### config.mk
export PLATFORM = ihp-sg13g2
export DESIGN_NAME = interp_sweep_drv
export DESIGN_NICKNAME = d
export VERILOG_FILES = /design/src/rtl/interp_sweep_drv.sv
export SDC_FILE = /design/constraint.sdc
export NUM_CORES = 1
export LEC_CHECK = 0
export BUFFER_PORTS_ARGS = -buffer_cell sg13g2_buf_2
export CAP_MARGIN = 20
export CORE_MARGIN = 20
export CORE_UTILIZATION = 50
export DETAILED_ROUTE_END_ITERATION = 6
export PLACE_DENSITY = 0.68
export SLEW_MARGIN = 0
export SYNTH_ARGS = -nofsm -noshare
export SYNTH_HDL_FRONTEND = slang
export SYNTH_SLANG_ARGS = --single-unit
### constraint.sdc
create_clock -name clk -period 1.9 [get_ports clk]
set_clock_uncertainty 0.2 [all_clocks]
set_input_delay 0.095 -clock clk [delete_from_list [all_inputs] [get_ports clk]]
set_output_delay 0.095 -clock clk [all_outputs]
set_load 0.1 [all_outputs]
### src/rtl/interp_sweep_drv.sv
// Drives an external fixed-latency interpolator across an x sweep and collects
// its results, with credit-based issue so the result FIFO can never overflow.
module interp_sweep_drv #(
   parameter int XW      = 8,
   parameter int WW      = 12,
   parameter int YW      = 12,
   parameter int DUT_LAT = 3,
   parameter int DEPTH   = 8
) (
   input  logic          clk,
   input  logic          rst,
   input  logic          cfg_we,
   input  logic [2:0]    cfg_addr,
   input  logic [WW-1:0] cfg_wdata,
   input  logic          start,
   input  logic [XW-1:0] x_start,
   input  logic [XW-1:0] x_step,
   input  logic [XW:0]   x_count,
   output logic          busy,
   output logic          done,
   output logic          o_en,
   output logic [XW-1:0] o_x,
   output logic [WW-1:0] o_weight0,
   output logic [WW-1:0] o_weight1,
   output logic [WW-1:0] o_weight2,
   output logic [WW-1:0] o_weight3,
   output logic [WW-1:0] o_weight4,
   output logic [WW-1:0] o_weight5,
   output logic [WW-1:0] o_weight6,
   output logic [WW-1:0] o_weight7,
   input  logic [YW-1:0] i_y,
   output logic          m_valid,
   input  logic          m_ready,
   output logic [XW-1:0] m_x,
   output logic [YW-1:0] m_y,
   output logic          m_last
);

   localparam int AW = $clog2(DEPTH);
   localparam int CW = AW + 1;

   typedef enum logic [1:0] {IDLE, ISSUE, DRAIN, DONE} state_t;

   state_t        state, state_nxt;
   logic [WW-1:0] wtab [8];
   logic [XW-1:0] cur_x, step_x, hold_x;
   logic [XW:0]   remain;
   logic [CW-1:0] inflight, occ;
   logic [CW:0]   load;
   logic          credit, issue, push, pop;

   logic [DUT_LAT-1:0] dl_v, dl_l;
   logic [XW-1:0]      dl_x [DUT_LAT];

   logic [XW-1:0] f_x [DEPTH];
   logic [YW-1:0] f_y [DEPTH];
   logic          f_l [DEPTH];
   logic [AW-1:0] rd_ptr, wr_ptr;

   assign o_weight0 = wtab[0];
   assign o_weight1 = wtab[1];
   assign o_weight2 = wtab[2];
   assign o_weight3 = wtab[3];
   assign o_weight4 = wtab[4];
   assign o_weight5 = wtab[5];
   assign o_weight6 = wtab[6];
   assign o_weight7 = wtab[7];

   // Credit covers samples still inside the interpolator as well as queued ones.
   assign load    = {1'b0, inflight} + {1'b0, occ};
   assign credit  = load < (CW+1)'(DEPTH);
   assign push    = dl_v[DUT_LAT-1];
   assign m_valid = (occ != '0);
   assign pop     = m_valid && m_ready;

   assign busy = (state == ISSUE) || (state == DRAIN);
   assign done = (state == DONE);
   assign o_en = issue;
   assign o_x  = issue ? cur_x : hold_x;

   assign m_x    = m_valid ? f_x[rd_ptr] : '0;
   assign m_y    = m_valid ? f_y[rd_ptr] : '0;
   assign m_last = m_valid && f_l[rd_ptr];

   always_comb begin
      state_nxt = state;
      issue     = 1'b0;
      case (state)
         IDLE: begin
            if (start) state_nxt = (x_count != '0) ? ISSUE : DONE;
         end
         ISSUE: begin
            if (credit) begin
               issue = 1'b1;
               if (remain == (XW+1)'(1)) state_nxt = DRAIN;
            end
         end
         DRAIN: begin
            // Leave as the final entry pops so done follows the last pop directly.
            if (inflight == '0 && (occ == '0 || (occ == CW'(1) && pop)))
               state_nxt = DONE;
         end
         DONE:    state_nxt = IDLE;
         default: state_nxt = IDLE;
      endcase
   end

   always_ff @(posedge clk) begin
      if (rst) begin
         state    <= IDLE;
         cur_x    <= '0;
         step_x   <= '0;
         hold_x   <= '0;
         remain   <= '0;
         inflight <= '0;
         occ      <= '0;
         rd_ptr   <= '0;
         wr_ptr   <= '0;
         dl_v     <= '0;
         dl_l     <= '0;
         for (int i = 0; i < 8; i++) wtab[i] <= '0;
         for (int k = 0; k < DUT_LAT; k++) dl_x[k] <= '0;
      end else begin
         state <= state_nxt;
         if (state == IDLE && cfg_we) wtab[cfg_addr] <= cfg_wdata;
         if (state == IDLE && start && x_count != '0) begin
            cur_x  <= x_start;
            step_x <= x_step;
            remain <= x_count;
         end
         if (issue) begin
            hold_x <= cur_x;
            cur_x  <= cur_x + step_x;
            remain <= remain - (XW+1)'(1);
         end
         for (int k = DUT_LAT-1; k > 0; k--) begin
            dl_v[k] <= dl_v[k-1];
            dl_l[k] <= dl_l[k-1];
            dl_x[k] <= dl_x[k-1];
         end
         dl_v[0]  <= issue;
         dl_l[0]  <= issue && (remain == (XW+1)'(1));
         dl_x[0]  <= o_x;
         inflight <= inflight + CW'(issue) - CW'(push);
         occ      <= occ + CW'(push) - CW'(pop);
         if (push) wr_ptr <= wr_ptr + AW'(1);
         if (pop)  rd_ptr <= rd_ptr + AW'(1);
      end
   end

   always_ff @(posedge clk) begin
      if (push) begin
         f_x[wr_ptr] <= dl_x[DUT_LAT-1];
         f_y[wr_ptr] <= i_y;
         f_l[wr_ptr] <= dl_l[DUT_LAT-1];
      end
   end

endmodule

== Yosys cells after proc, flatten, opt, wreduce, memory -nomap -nowiden ==
Memory sizes are Yosys's and may differ from the RTL's. A register that Yosys moved wholly into a read port is not among the register bits.
Index checks and enable logic that the tools add are counted.
Cells by class
  $add $sub $neg: 9
  mux-type cells: 35
  equality and inequality tests: 9
  order comparisons: 1
  bitwise gates (word level): 3
  reductions and logical operators: 18
Operators by type and width (number)
  $mux 8: 7
  $mux 12: 2
  $mux 3: 7
  $mux 9: 2
  $reduce_or 12->1: 1
  $mux 1: 11
  $mux 2: 5
  $eq 9x1->1 const B: 1
  $reduce_bool 9->1: 1
  $sub 9x1->9 const B: 1
  $add 4x1->4: 2
  $add 8x8->8: 1
  $logic_and 1x1->1: 8
  $logic_not 4->1: 2
  $pmux 2 s4: 1
  $sub 4x1->4: 2
  $add 3x1->3 const B: 2
  $add 4x4->5: 1
  $lt 5x4->1 const B: 1
  $eq 2x2->1 const B: 2
  $eq 4x1->1 const B: 1
  $ne 2x1->1 const B: 2
  $ne 2x2->1 const B: 2
  $reduce_and 4->1: 1
  other kinds (6): 9
Storage, ports and cells
  bits in registers: 55
  RAM bits: 288
  input bits: 57
  memories: 5
Memory list
  f_y: depth 8, bits a word 12, rd ports 1, clocked after memory_dff 1, wr ports 1, RTL line 56  | logic [YW-1:0] f_y [DEPTH];
  wtab: depth 8, bits a word 12, rd ports 8, clocked after memory_dff 0, wr ports 8, RTL line 45  | logic [WW-1:0] wtab [8];
  f_x: depth 8, bits a word 8, rd ports 1, clocked after memory_dff 1, wr ports 1, RTL line 55  | logic [XW-1:0] f_x [DEPTH];
  dl_x: depth 3, bits a word 8, rd ports 3, clocked after memory_dff 0, wr ports 3, RTL line 53  | logic [XW-1:0] dl_x [DUT_LAT];
  f_l: depth 8, bits a word 1, rd ports 1, clocked after memory_dff 1, wr ports 1, RTL line 57  | logic f_l [DEPTH];

== Depth between registers and ports, before layout ==
Gate-level depths: netlist (run 1).
  depth in word-level cells: 7
  depth in mapped cells: 10
  depth with buffers taken out: 7

== Worst setup path before layout (run 1) ==
OpenSTA, ideal clock, no wires.
  path type: register to register
  from: register occ[1]
  to: register hold_x[4]
  stages on the path, launching flop included: 10
  setup slack: -0.351 ns
  clock period less this slack: 2.251 ns
  data required time: 1.576 ns
  setup time: 0.124 ns
  arrival: 1.927 ns
  path through: dfrbpq_1 -> buf_4 -> a22oi_1 -> or3_1 -> nand3_1 -> buf_4 -> inv_2 -> buf_2 -> o21ai_1 -> and2_1
On the way
  word-level cells in the longest chain between the ends: 5
Ends and longest elaborated chain
  from (decl): RTL line 48  | logic [CW-1:0] inflight, occ;
  from (signal assigned): RTL line 145  | occ <= occ + CW'(push) - CW'(pop);
  $add 4x4->5: RTL line 70  | assign load = {1'b0, inflight} + {1'b0, occ};
  $lt 5x4->1: RTL line 71  | assign credit = load < (CW+1)'(DEPTH);
  $mux 1: RTL line 93  | if (credit) begin
  $mux 1: RTL line 88  | case (state)
  named net o_en: RTL line 21  | output logic o_en,
  $mux 8
  named net o_x[4]: RTL line 22  | output logic [XW-1:0] o_x,
  to (signal assigned): RTL line 132  | hold_x <= cur_x;
  to (decl): RTL line 46  | logic [XW-1:0] cur_x, step_x, hold_x;
The timed path passes the listed nets, and every way through them passes these cells.
A chain may end at the register's enable or synchronous reset.

== Final worst setup path (run 1) ==
  from: input x_count[4]
  to: register cur_x[4]
On the way
  word-level cells in the longest chain between the ends: 3
Ends and longest elaborated chain
  from (decl): RTL line 18  | input logic [XW:0] x_count,
  $reduce_bool 9->1: RTL line 126  | if (state == IDLE && start && x_count != '0) begin
  $logic_and 1x1->1: RTL line 126
  $reduce_bool 2->1 (no line)
  to (signal assigned): RTL line 127  | cur_x <= x_start;
  to (signal assigned): RTL line 133  | cur_x <= cur_x + step_x;
  to (decl): RTL line 46
No other way between the ends.

==> flow_summary.ini, run 1 <==
[global_route]
overflow = 0
grt_pass1_wl_mm = 80.94
grt_usage = 0.08875
grt_pass1_vias = 11410
grt_max_degree = 9
antenna_found_initial = 0

[yosys]
muxShareOfSynthArea = 0.2014
synth_compound_area_frac = 0.05019
synth_comb_area_leader = multiplexers
synth.avg_cell_area_um2 = 21.74
syn_inst = 1310
yosysWarnings = 2
synth-seq-area-share = 0.5814
syn-cell-area_mm2 = 0.02848
ys_ff_latch = 338
synthSimpleGateAreaFrac = 0.1131
synth_xor_area_frac = 0.009174
synth_cell_type_count = 37

[floorplan]
die_area_mm2 = 0.07765
core_mm2 = 0.05580
die_w_um = 278.7
nWellTaps = 0
initial_core_util = 0.5104
rows = 62
die_y_um = 278.7
io_pins = 186

[critical_path]
cpPeakStageDelay_ns = 0.40
r2r_setup_slack_ns = 0.11
critical_path_peak_fanout = 6
critPathCaptureType = flip-flop
reg2reg_depth = 10
r2r-start = inflight[1]$_SDFF_PP0_
crit_buf_inv = 3
cp_top_family = buffers and inverters
r2r_end = cur_x[4]$_SDFFE_PP0P_
slowest_stage = dlygate4sd3_1
crit_path_frequent_cell = dlygate4sd3_1
cp_data_required_time_ns = 1.90
worstPathCellList = dlygate4sd3_1, buf_2, nor4_1, nand3_1, and3_2, nor2_2, a22oi_1, dlygate4sd3_1, a21oi_1
setup.worst_path.class = in2reg
crit_path_start_kind = input pin
cp_data_arrival_time_ns = 1.86

[final_layout]
antenna_cells = 0
mostFrequentLayoutCells = 338 x tiehi, 330 x dfrbpq_1, 226 x mux2_1
layout-area-overhead-vs-synth_pct = 28.27
nets = 2003
fillers = 2528
final_common_cell = tiehi
postLayoutCellArea_mm2 = 0.03653
final_layout_size_suffix_gt1_frac = 0.1523

[sta]
fin_crit_sh = 0.9803
hold_violations = 0
fin_crit_ns = 1.863
rsz0062_at_grt = yes
tightest_slew_ns = 0.3916
hold-worst-slack_ns = 0.05516
relSlewSlack = 0.8438
slew_viol_final = 0
setup_viol = 0
timing.fmax_mhz = 536.9
fin_setup_tns_ns = 0
fanout_violations = 0

[placed_design]
postPlaceCellArea_mm2 = 0.03282
gp_congestion = 0.5358
port_buffers = 185
dp_hpwl_mm = 40.01

[clock_tree]
cts_tree = done
numCtsBuffers = 52
clock_sinks = 338
clockBufferDepth = 3
cts_root_buffer = buf_8
clkTransAtPathRegs_ns = 0.03
clkLatencyLatePin_ns = 0.32
h-tree-depth = 3

[worst_hold_path]
hp-start = dl_x[0][12]$_SDFF_PP0_
hold_end = dl_x[0][20]$_SDFF_PP0_
worstHoldPathType = reg2reg
whs_path_depth = 1

[routing]
dr.pass1.iters = 4
drtAntennaViolNets = 0
drc = 0
totalWireLength_mm = 53.13
viasPerCell = 5.409
num_vias = 10550
wire_per_inst_um = 27.25
dr.first_iter.drc_count = 448

[pwr]
peakVddDrop_mv = 14.27
p_leak_nw = 1483
p_switching_mw = 2.859
power_frac_seq = 0.579
power_frac_clock = 0.354
p_sw_frac = 0.1646
power_mw = 17.37
power_density_mw_per_mm2 = 475.5
pwr-share-comb = 0.066
p_int_mw = 14.51

[run]
maxCapViolCount = 0

[run_status]
status = finished, final reports clean
## worst max path at each step
stage | to | cells after the start | slack [ns] | start
6_report | cur_x[4]$_SDFFE_PP0P_ | 9 | 0.04 | x_count[4]
5_1_grt | o_x[2] | 9 | -0.02 | inflight[1]$_SDFF_PP0_
4_1_cts | o_x[3] | 8 | 0.009 | state[0]$_SDFFE_PP0P_
3_5_place_dp | o_x[1] | 7 | 0.23 | state[0]$_SDFFE_PP0P_
3_3_place_gp | wtab[3][5]$_SDFFCE_PN0P_ | 5 | 0.28 | state[1]$_SDFFE_PP0P_
2_1_floorplan | hold_x[4]$_SDFF_PP0_ | 9 | -0.15 | occ[1]$_SDFF_PP0_
## cell families (layout without fill, tap and decap cells)
| family | after synthesis | count (layout) |
|---|---|---|
| and+or+nand+nor | 379 | 379 |
| DFF | 338 | 338 |
| muxes | 270 | 270 |
| buffers and inverters | 154 | 457 |
| AOI/OAI and AO/OA | 150 | 150 |
| xor gates and xnor gates | 18 | 18 |
| other | 1 | 338 |
## power groups by stage
stage	logic, mW	clock network (mW)	registers (mW)
after global routing	1.25	6.49	10.1
final	1.15	6.15	10.1
after global placement	1.02	0	10.1
after floorplan	0.734	0	10.2
after CTS	1.13	6.23	10.1
after detailed placement	1.03	0	10.1
## through the flow
| stage | utilization | setup WS, ns | std cells |
|---|---|---|---|
| 2_1_floorplan | - | -0.1532 | 1647 |
| 3_3_place_gp | 0.5882 | 0.2841 | 1824 |
| 3_5_place_dp | 0.5882 | 0.2318 | 1824 |
| 4_1_cts | 0.6519 | 0.009213 | 1945 |
| 5_1_grt | 0.6547 | -0.02333 | 1950 |
| 6_report | 0.6547 | 0.03741 | 1950 |
## registers in the layout (all words and copies together), names as in the netlist, 7 cells and up, named ones only
name	count
step_x	8
cur_x	8
f_y	96
wtab	96
f_l	8
dl_x	17
remain	9
hold_x	7
f_x	64
## cell usage after synthesis
cell type / n / share of area
nor2_2: 4 / 0.0015
xor2_1: 8 / 0.0041
nand2_1: 151 / 0.038
a21oi_1: 53 / 0.017
buf_16: 1 / 0.0016
nor2_1: 45 / 0.011
and2_1: 13 / 0.0041
a22oi_1: 9 / 0.0034
nor3_2: 5 / 0.0029
nand3b_1: 3 / 0.0013
and3_1: 7 / 0.0031
nor3_1: 11 / 0.0035
mux2_1: 228 / 0.15
a221oi_1: 7 / 0.0036
buf_4: 10 / 0.0051
and4_1: 2 / 0.0010
buf_2: 23 / 0.0073
inv_2: 2 / 0.00051
or4_1: 1 / 0.00051
or2_1: 4 / 0.0013
a21o_1: 4 / 0.0018
nor4_1: 3 / 0.0011
nand3_1: 22 / 0.0070
dfrbpq_1: 338 / 0.58
buf_8: 2 / 0.0017
nor4_2: 2 / 0.0015
buf_1: 96 / 0.024
inv_1: 20 / 0.0038
xnor2_1: 10 / 0.0051
o21ai_1: 77 / 0.025
mux4_1: 42 / 0.056
or3_1: 1 / 0.00045
nand4_1: 2 / 0.00076
tiehi: 1 / 0.00025
nand2b_1: 29 / 0.0092
nor2b_2: 1 / 0.00045
nor2b_1: 73 / 0.023
## cell type report
cell class                 count  area, um2  share of cell area
sequential                   338      16570              0.4537
multi-input combinational    817      10680              0.2923
timing repair buffer         377       4262              0.1167
tie                          338       2453             0.06715
clock buffer                  58       2435             0.06665
inverter                      22      128.8            0.003526
## per-layer routing
metal / wire [um] / global-route usage
Metal4: 685 / 0.001056
Metal3: 22680 / 0.1382
Metal2: 29770 / 0.2248
Metal5: 0 / 0
## what timing repair did
action / CTS / global route
hold buffers: 60 / 0
hold endpoints to repair: 229 / 0
pin swaps: 2 / 6
resized for setup: 17 / 28
setup endpoints to repair: 12 / 19
setup buffers: 3 / 5
Note: power is estimated with default switching activity, not from simulation.
==> inputs of run 2 (changes only) <==
ABC_AREA = 1   (was default)
BUFFER_PORTS_ARGS = -buffer_cell sg13g2_buf_4   (was -buffer_cell sg13g2_buf_2)
RECOVER_POWER = 25   (was default)
==> flow_summary.ini, run 2 <==
[global_route]
grt_pass1_vias = 12930
antenna_found_initial = 0
grt_pass1_wl_mm = 86.31
overflow = 0
grt_max_degree = 9
grt_usage = 0.09433

[placed_design]
dp_hpwl_mm = 41.91
port_buffers = 185
gp_congestion = 0.5800
dpl.cell_count = 2221

[sta]
setup_viol = 0
fin_crit_ns = 1.859
slew_viol_final = 0
tightest_slew_ns = 0.5061
fin_setup_tns_ns = 0
fanout_violations = 0
fin_crit_sh = 0.9783
relSlewSlack = 0.7982
timing.fmax_mhz = 538.0
hold_violations = 0

[pwr]
peakVddDrop_mv = 25.47
power_mw = 20.39
p_leak_nw = 1379
power_density_mw_per_mm2 = 565.4

[yosys]
synth-seq-area-share = 0.5995
synth.avg_cell_area_um2 = 16.70
ys_ff_latch = 338
synth_top_area_frac = 0.5995
synth_cell_type_count = 30
post-synth-top-count-cell = o21ai_1
netlist.top_cell.by_area = dfrbpq_1
yosysWarnings = 2
ys_top_cells_by_count = 363 x o21ai_1, 338 x dfrbpq_1, 281 x nand2_1
synth_top_cells_by_area = dfrbpq_1 60%, o21ai_1 12%, nand2_1 7.4%
syn_inst = 1654
syn-cell-area_mm2 = 0.02762
synthFlopType = dfrbpq_1

[routing]
viasPerCell = 5.327
drc = 0
totalWireLength_mm = 55.27
dr.pass1.iters = 4
dr.first_iter.drc_count = 594
wire_per_inst_um = 23.58
num_vias = 12490
drtAntennaViolNets = 0

[run_status]
status = finished, final reports clean

[floorplan]
core_mm2 = 0.05412
die_area_mm2 = 0.07564
die_y_um = 275.0
die_w_um = 275.0
io_pins = 186
nWellTaps = 0
initial_core_util = 0.5103
rows = 61

[run]
maxCapViolCount = 0

[final_layout]
multi_input_area_mm2 = 0.009377
final_common_cell = o21ai_1
fillers = 2616
finalNonFillerCells = 2344
layout-area-overhead-vs-synth_pct = 30.55
mostFrequentLayoutCells = 363 x o21ai_1, 338 x tiehi, 336 x dfrbpq_1
reg_top3 = f_y x96, wtab x96, f_x x64
final_layout_size_suffix_gt1_frac = 0.09172
antenna_cells = 0
nets = 2397
seqCellArea_mm2 = 0.01656

[clock_tree]
clkLatencyLatePin_ns = 0.31
cts_root_buffer = buf_8
h-tree-depth = 3
clock_sinks = 338
cts_tree = done
clkTransAtPathRegs_ns = 0.03
clockBufferDepth = 3
numCtsBuffers = 52

[critical_path]
critPathCaptureType = flip-flop
cp_data_arrival_time_ns = 1.86
cp_data_required_time_ns = 1.90
setup.worst_path.class = in2reg
crit_path_start_kind = input pin
critical_path_peak_fanout = 8

[worst_hold_path]
worstHoldPathType = reg2reg
run 2: cell count changes in the layout (fill, tap and decap cells not counted), moves of 45 or more:
cell,change
nor2_1,+60
o21ai_1,+286
buf_1,+112
buf_4,+60
inv_1,+120
nor2b_1,-45
nand2_1,+130
a21oi_1,+75
mux2_1,-205
buf_2,-143
run 2: kinds of logic after synthesis:
group,Yosys count,synth area share
buffers and inverters,256,0.06129
DFF,338,0.5995
muxes,21,0.01380
and+or+nand+nor,493,0.1389
other,1,0.0002628
AOI/OAI and AO/OA,526,0.1762
xor gates and xnor gates,19,0.009985
run 2: area by class of cell:
type | instances | area share
flip-flops and latches | 338 | 0.4593
multi-input cells | 1059 | 0.2601
repair buffers | 406 | 0.1229
tie cells | 338 | 0.06803
clock buffers | 58 | 0.06753
inverters | 145 | 0.02219
run 2: path summary, 6_finish.rpt:
kind	cells past startpoint	end	from	slack, ns
worst max-delay path	10	wtab[6][4]$_SDFFCE_PN0P_	cfg_addr[1]	0.04
worst min-delay path	1	dl_x[0][23]$_SDFF_PP0_	dl_x[0][15]$_SDFF_PP0_	0.05
worst max register to register	9	remain[3]$_SDFFE_PP0P_	inflight[1]$_SDFF_PP0_	0.12
worst min register to register	1	dl_x[0][23]$_SDFF_PP0_	dl_x[0][15]$_SDFF_PP0_	0.05
run 2: metal layers:
| layer | wire [um] | vias to the layer above | track usage |
|---|---|---|---|
| Metal5 | 0 | - | 0 |
| Metal4 | 1361 | 0 | 0.0006210 |
| Metal3 | 24540 | 193 | 0.1524 |
| Metal2 | 29360 | 5546 | 0.2326 |
| Metal1 | - | 6747 | - |
run 2: report_power, final:
part / switching [mW] / internal, mW
Clock: 2.05 / 4.07
Sequential: 0.207 / 10.0
Combinational: 2.71 / 1.33
run 2: worst max-delay path, stage by stage:
cell and delay, ns:
dlygate4sd3_1 0.37, buf_4 0.11, nand2_1 0.04, dlygate4sd3_1 0.40, nor2_1 0.11, nor2_2 0.09, buf_2 0.14, nand2_1 0.05
o21ai_1 0.05, dlygate4sd3_1 0.40
run 2: what timing repair did:
action                                  4_1_cts  5_1_grt
gates resized for setup                       8       41
endpoints found under the setup margin       17       30
hold buffers                                 60        0
hold endpoints to repair                    222        0
pin swaps                                     0        5
setup buffers                                 0        5
run 2: per-stage QoR:
step,hold WS [ns],util,cell area (um2),setup slack (ns)
after global routing,0.05948,0.6662,36060,-0.01064
after global placement,0.04742,0.6109,33070,0.3335
after floorplan,-0.006311,-,30070,0.07274
after detailed placement,0.04975,0.6109,33070,0.2606
final,0.05460,0.6662,36060,0.04126
after CTS,0.05312,0.6747,36520,-0.01789
==> inputs of run 3 (changes only) <==
PLACE_DENSITY = 0.71   (was 0.68)
clock period = 1.7 ns   (was 1.9 ns; I/O delays follow)
==> flow_summary.ini, run 3 (same netlist as run 2, synthesis figures left out) <==
[critical_path]
crit_path_start_kind = flip-flop
worstPathCellList = inv_4, buf_16, buf_16, o21ai_1, o21ai_1, o21ai_1, a21oi_2, buf_8
critical_path_peak_fanout = 8
cp_data_required_time_ns = 1.41
setup.worst_path.class = reg2out
slowest_stage = dfrbpq_2
crit_path_frequent_cell = o21ai_1
cp_data_arrival_time_ns = 1.38
cp_top_family = compound AO/OA/AOI/OAI gates
cpPeakStageDelay_ns = 0.23
critPathCaptureType = primary output
crit_buf_inv = 4

[final_layout]
final_common_cell = o21ai_1
nets = 2424
mostFrequentLayoutCells = 363 x o21ai_1, 338 x tiehi, 333 x dfrbpq_1
final_layout_size_suffix_gt1_frac = 0.1248
layout-area-overhead-vs-synth_pct = 34.35
reg_top3 = f_y x96, wtab x96, f_x x64
final_util = 0.6856
antenna_cells = 0

[placed_design]
dp_slack_ns = 0.07743
port_buffers = 185
dp_hpwl_mm = 42.30
gp_congestion = 0.5771

[global_route]
grt_pass1_wl_mm = 87.45
grt_max_degree = 9
grt_usage = 0.09600
overflow = 0
grt_pass1_vias = 12940
antenna_found_initial = 0

[sta]
tightest_slew_ns = 0.4793
timing.fmax_mhz = 599.6
fanout_violations = 0
fin_setup_tns_ns = 0
relSlewSlack = 0.8089
hold_violations = 0
fin_crit_sh = 0.9810
fin_crit_ns = 1.668
rsz0062_at_grt = yes
setup_ws_ns = 0.03222
setup_viol = 0
slew_viol_final = 0

[clock_tree]
cts_root_buffer = buf_8
clkLatencyLatePin_ns = 0.32
clkTransAtPathRegs_ns = 0.03
h-tree-depth = 3
numCtsBuffers = 52
cts_tree = done
clockBufferDepth = 3
clock_sinks = 338

[routing]
wire_per_inst_um = 24.25
drc = 0
drt-metal2-wl_mm = 31.77
wl_metal3_mm = 24.85
dr.pass1.iters = 5
drtAntennaViolNets = 0
totalWireLength_mm = 57.50
num_vias = 12780
viasPerCell = 5.389
dr.first_iter.drc_count = 684
routed-wl-metal4_um = 866

[floorplan]
core_mm2 = 0.05412
io_pins = 186
rows = 61
initial_core_util = 0.5103
nWellTaps = 0
die_w_um = 275.0
die_area_mm2 = 0.07564
die_y_um = 275.0

[pwr]
power_density_mw_per_mm2 = 634.9
peakVddDrop_mv = 12.19
p_leak_nw = 1337

[worst_hold_path]
worstHoldPathType = reg2reg

[run]
maxCapViolCount = 0

[run_status]
status = finished, final reports clean
-- run 3: power by group --
part	internal, mW	switching, mW
combinational	1.98	3.25
sequential	11.2	0.227
clock	4.55	2.35
-- run 3: final timing paths --
check	depth (start not counted)	to	startpoint	slack [ns]
worst min register to register	1	dl_x[0][22]$_SDFF_PP0_	dl_x[0][14]$_SDFF_PP0_	0.06
worst max-delay path	8	m_x[2]	flip-flop	0.03
worst min-delay path	1	dl_x[0][22]$_SDFF_PP0_	dl_x[0][14]$_SDFF_PP0_	0.06
worst max register to register	14	inflight[3]$_SDFF_PP0_	inflight[2]$_SDFF_PP0_	0.09
-- run 3: layout make-up --
cell class | count | area, um2
multi-input cells | 1059 | 9564
tie cells | 338 | 2453
inverters | 145 | 820.1
fillers | 2556 | 17010
repair buffers | 433 | 5269
flip-flops and latches | 338 | 16570
clock buffers | 58 | 2435
-- run 3: per-stage QoR --
stage	hold WS, ns	cells	total power, mW	cell area, um2
6_report	0.05632	2371	23.56	37110
5_1_grt	0.05927	2371	24.26	37110
4_1_cts	0.02598	2344	23.13	36960
3_5_place_dp	0.04995	2225	15.83	33230
3_3_place_gp	0.04805	2225	15.77	33230
2_1_floorplan	-0.01631	1991	14.61	30160
-- run 3: layer usage --
metal   part of all wire  global-route usage
Metal2              0.55              0.2410
Metal3              0.43              0.1523
Metal4             0.015                   0
Metal5           0.00026                   0
-- run 3: timing repair --
action	4_1_cts	5_1_grt
pin swaps	4	37
gates resized for setup	61	91
setup buffers	3	26
hold endpoints to repair	230	3
setup endpoints to repair	29	38
hold buffers	58	1
-- run 3: worst reg2reg max path: cells and delay by family (launching register included) --
family                 cells  stage delay (ns)
AO/OA/AOI/OAI              3             0.25
flip-flops                 1             0.20
buffers and inverters      5             0.37
AND/OR/NAND/NOR            6             0.46
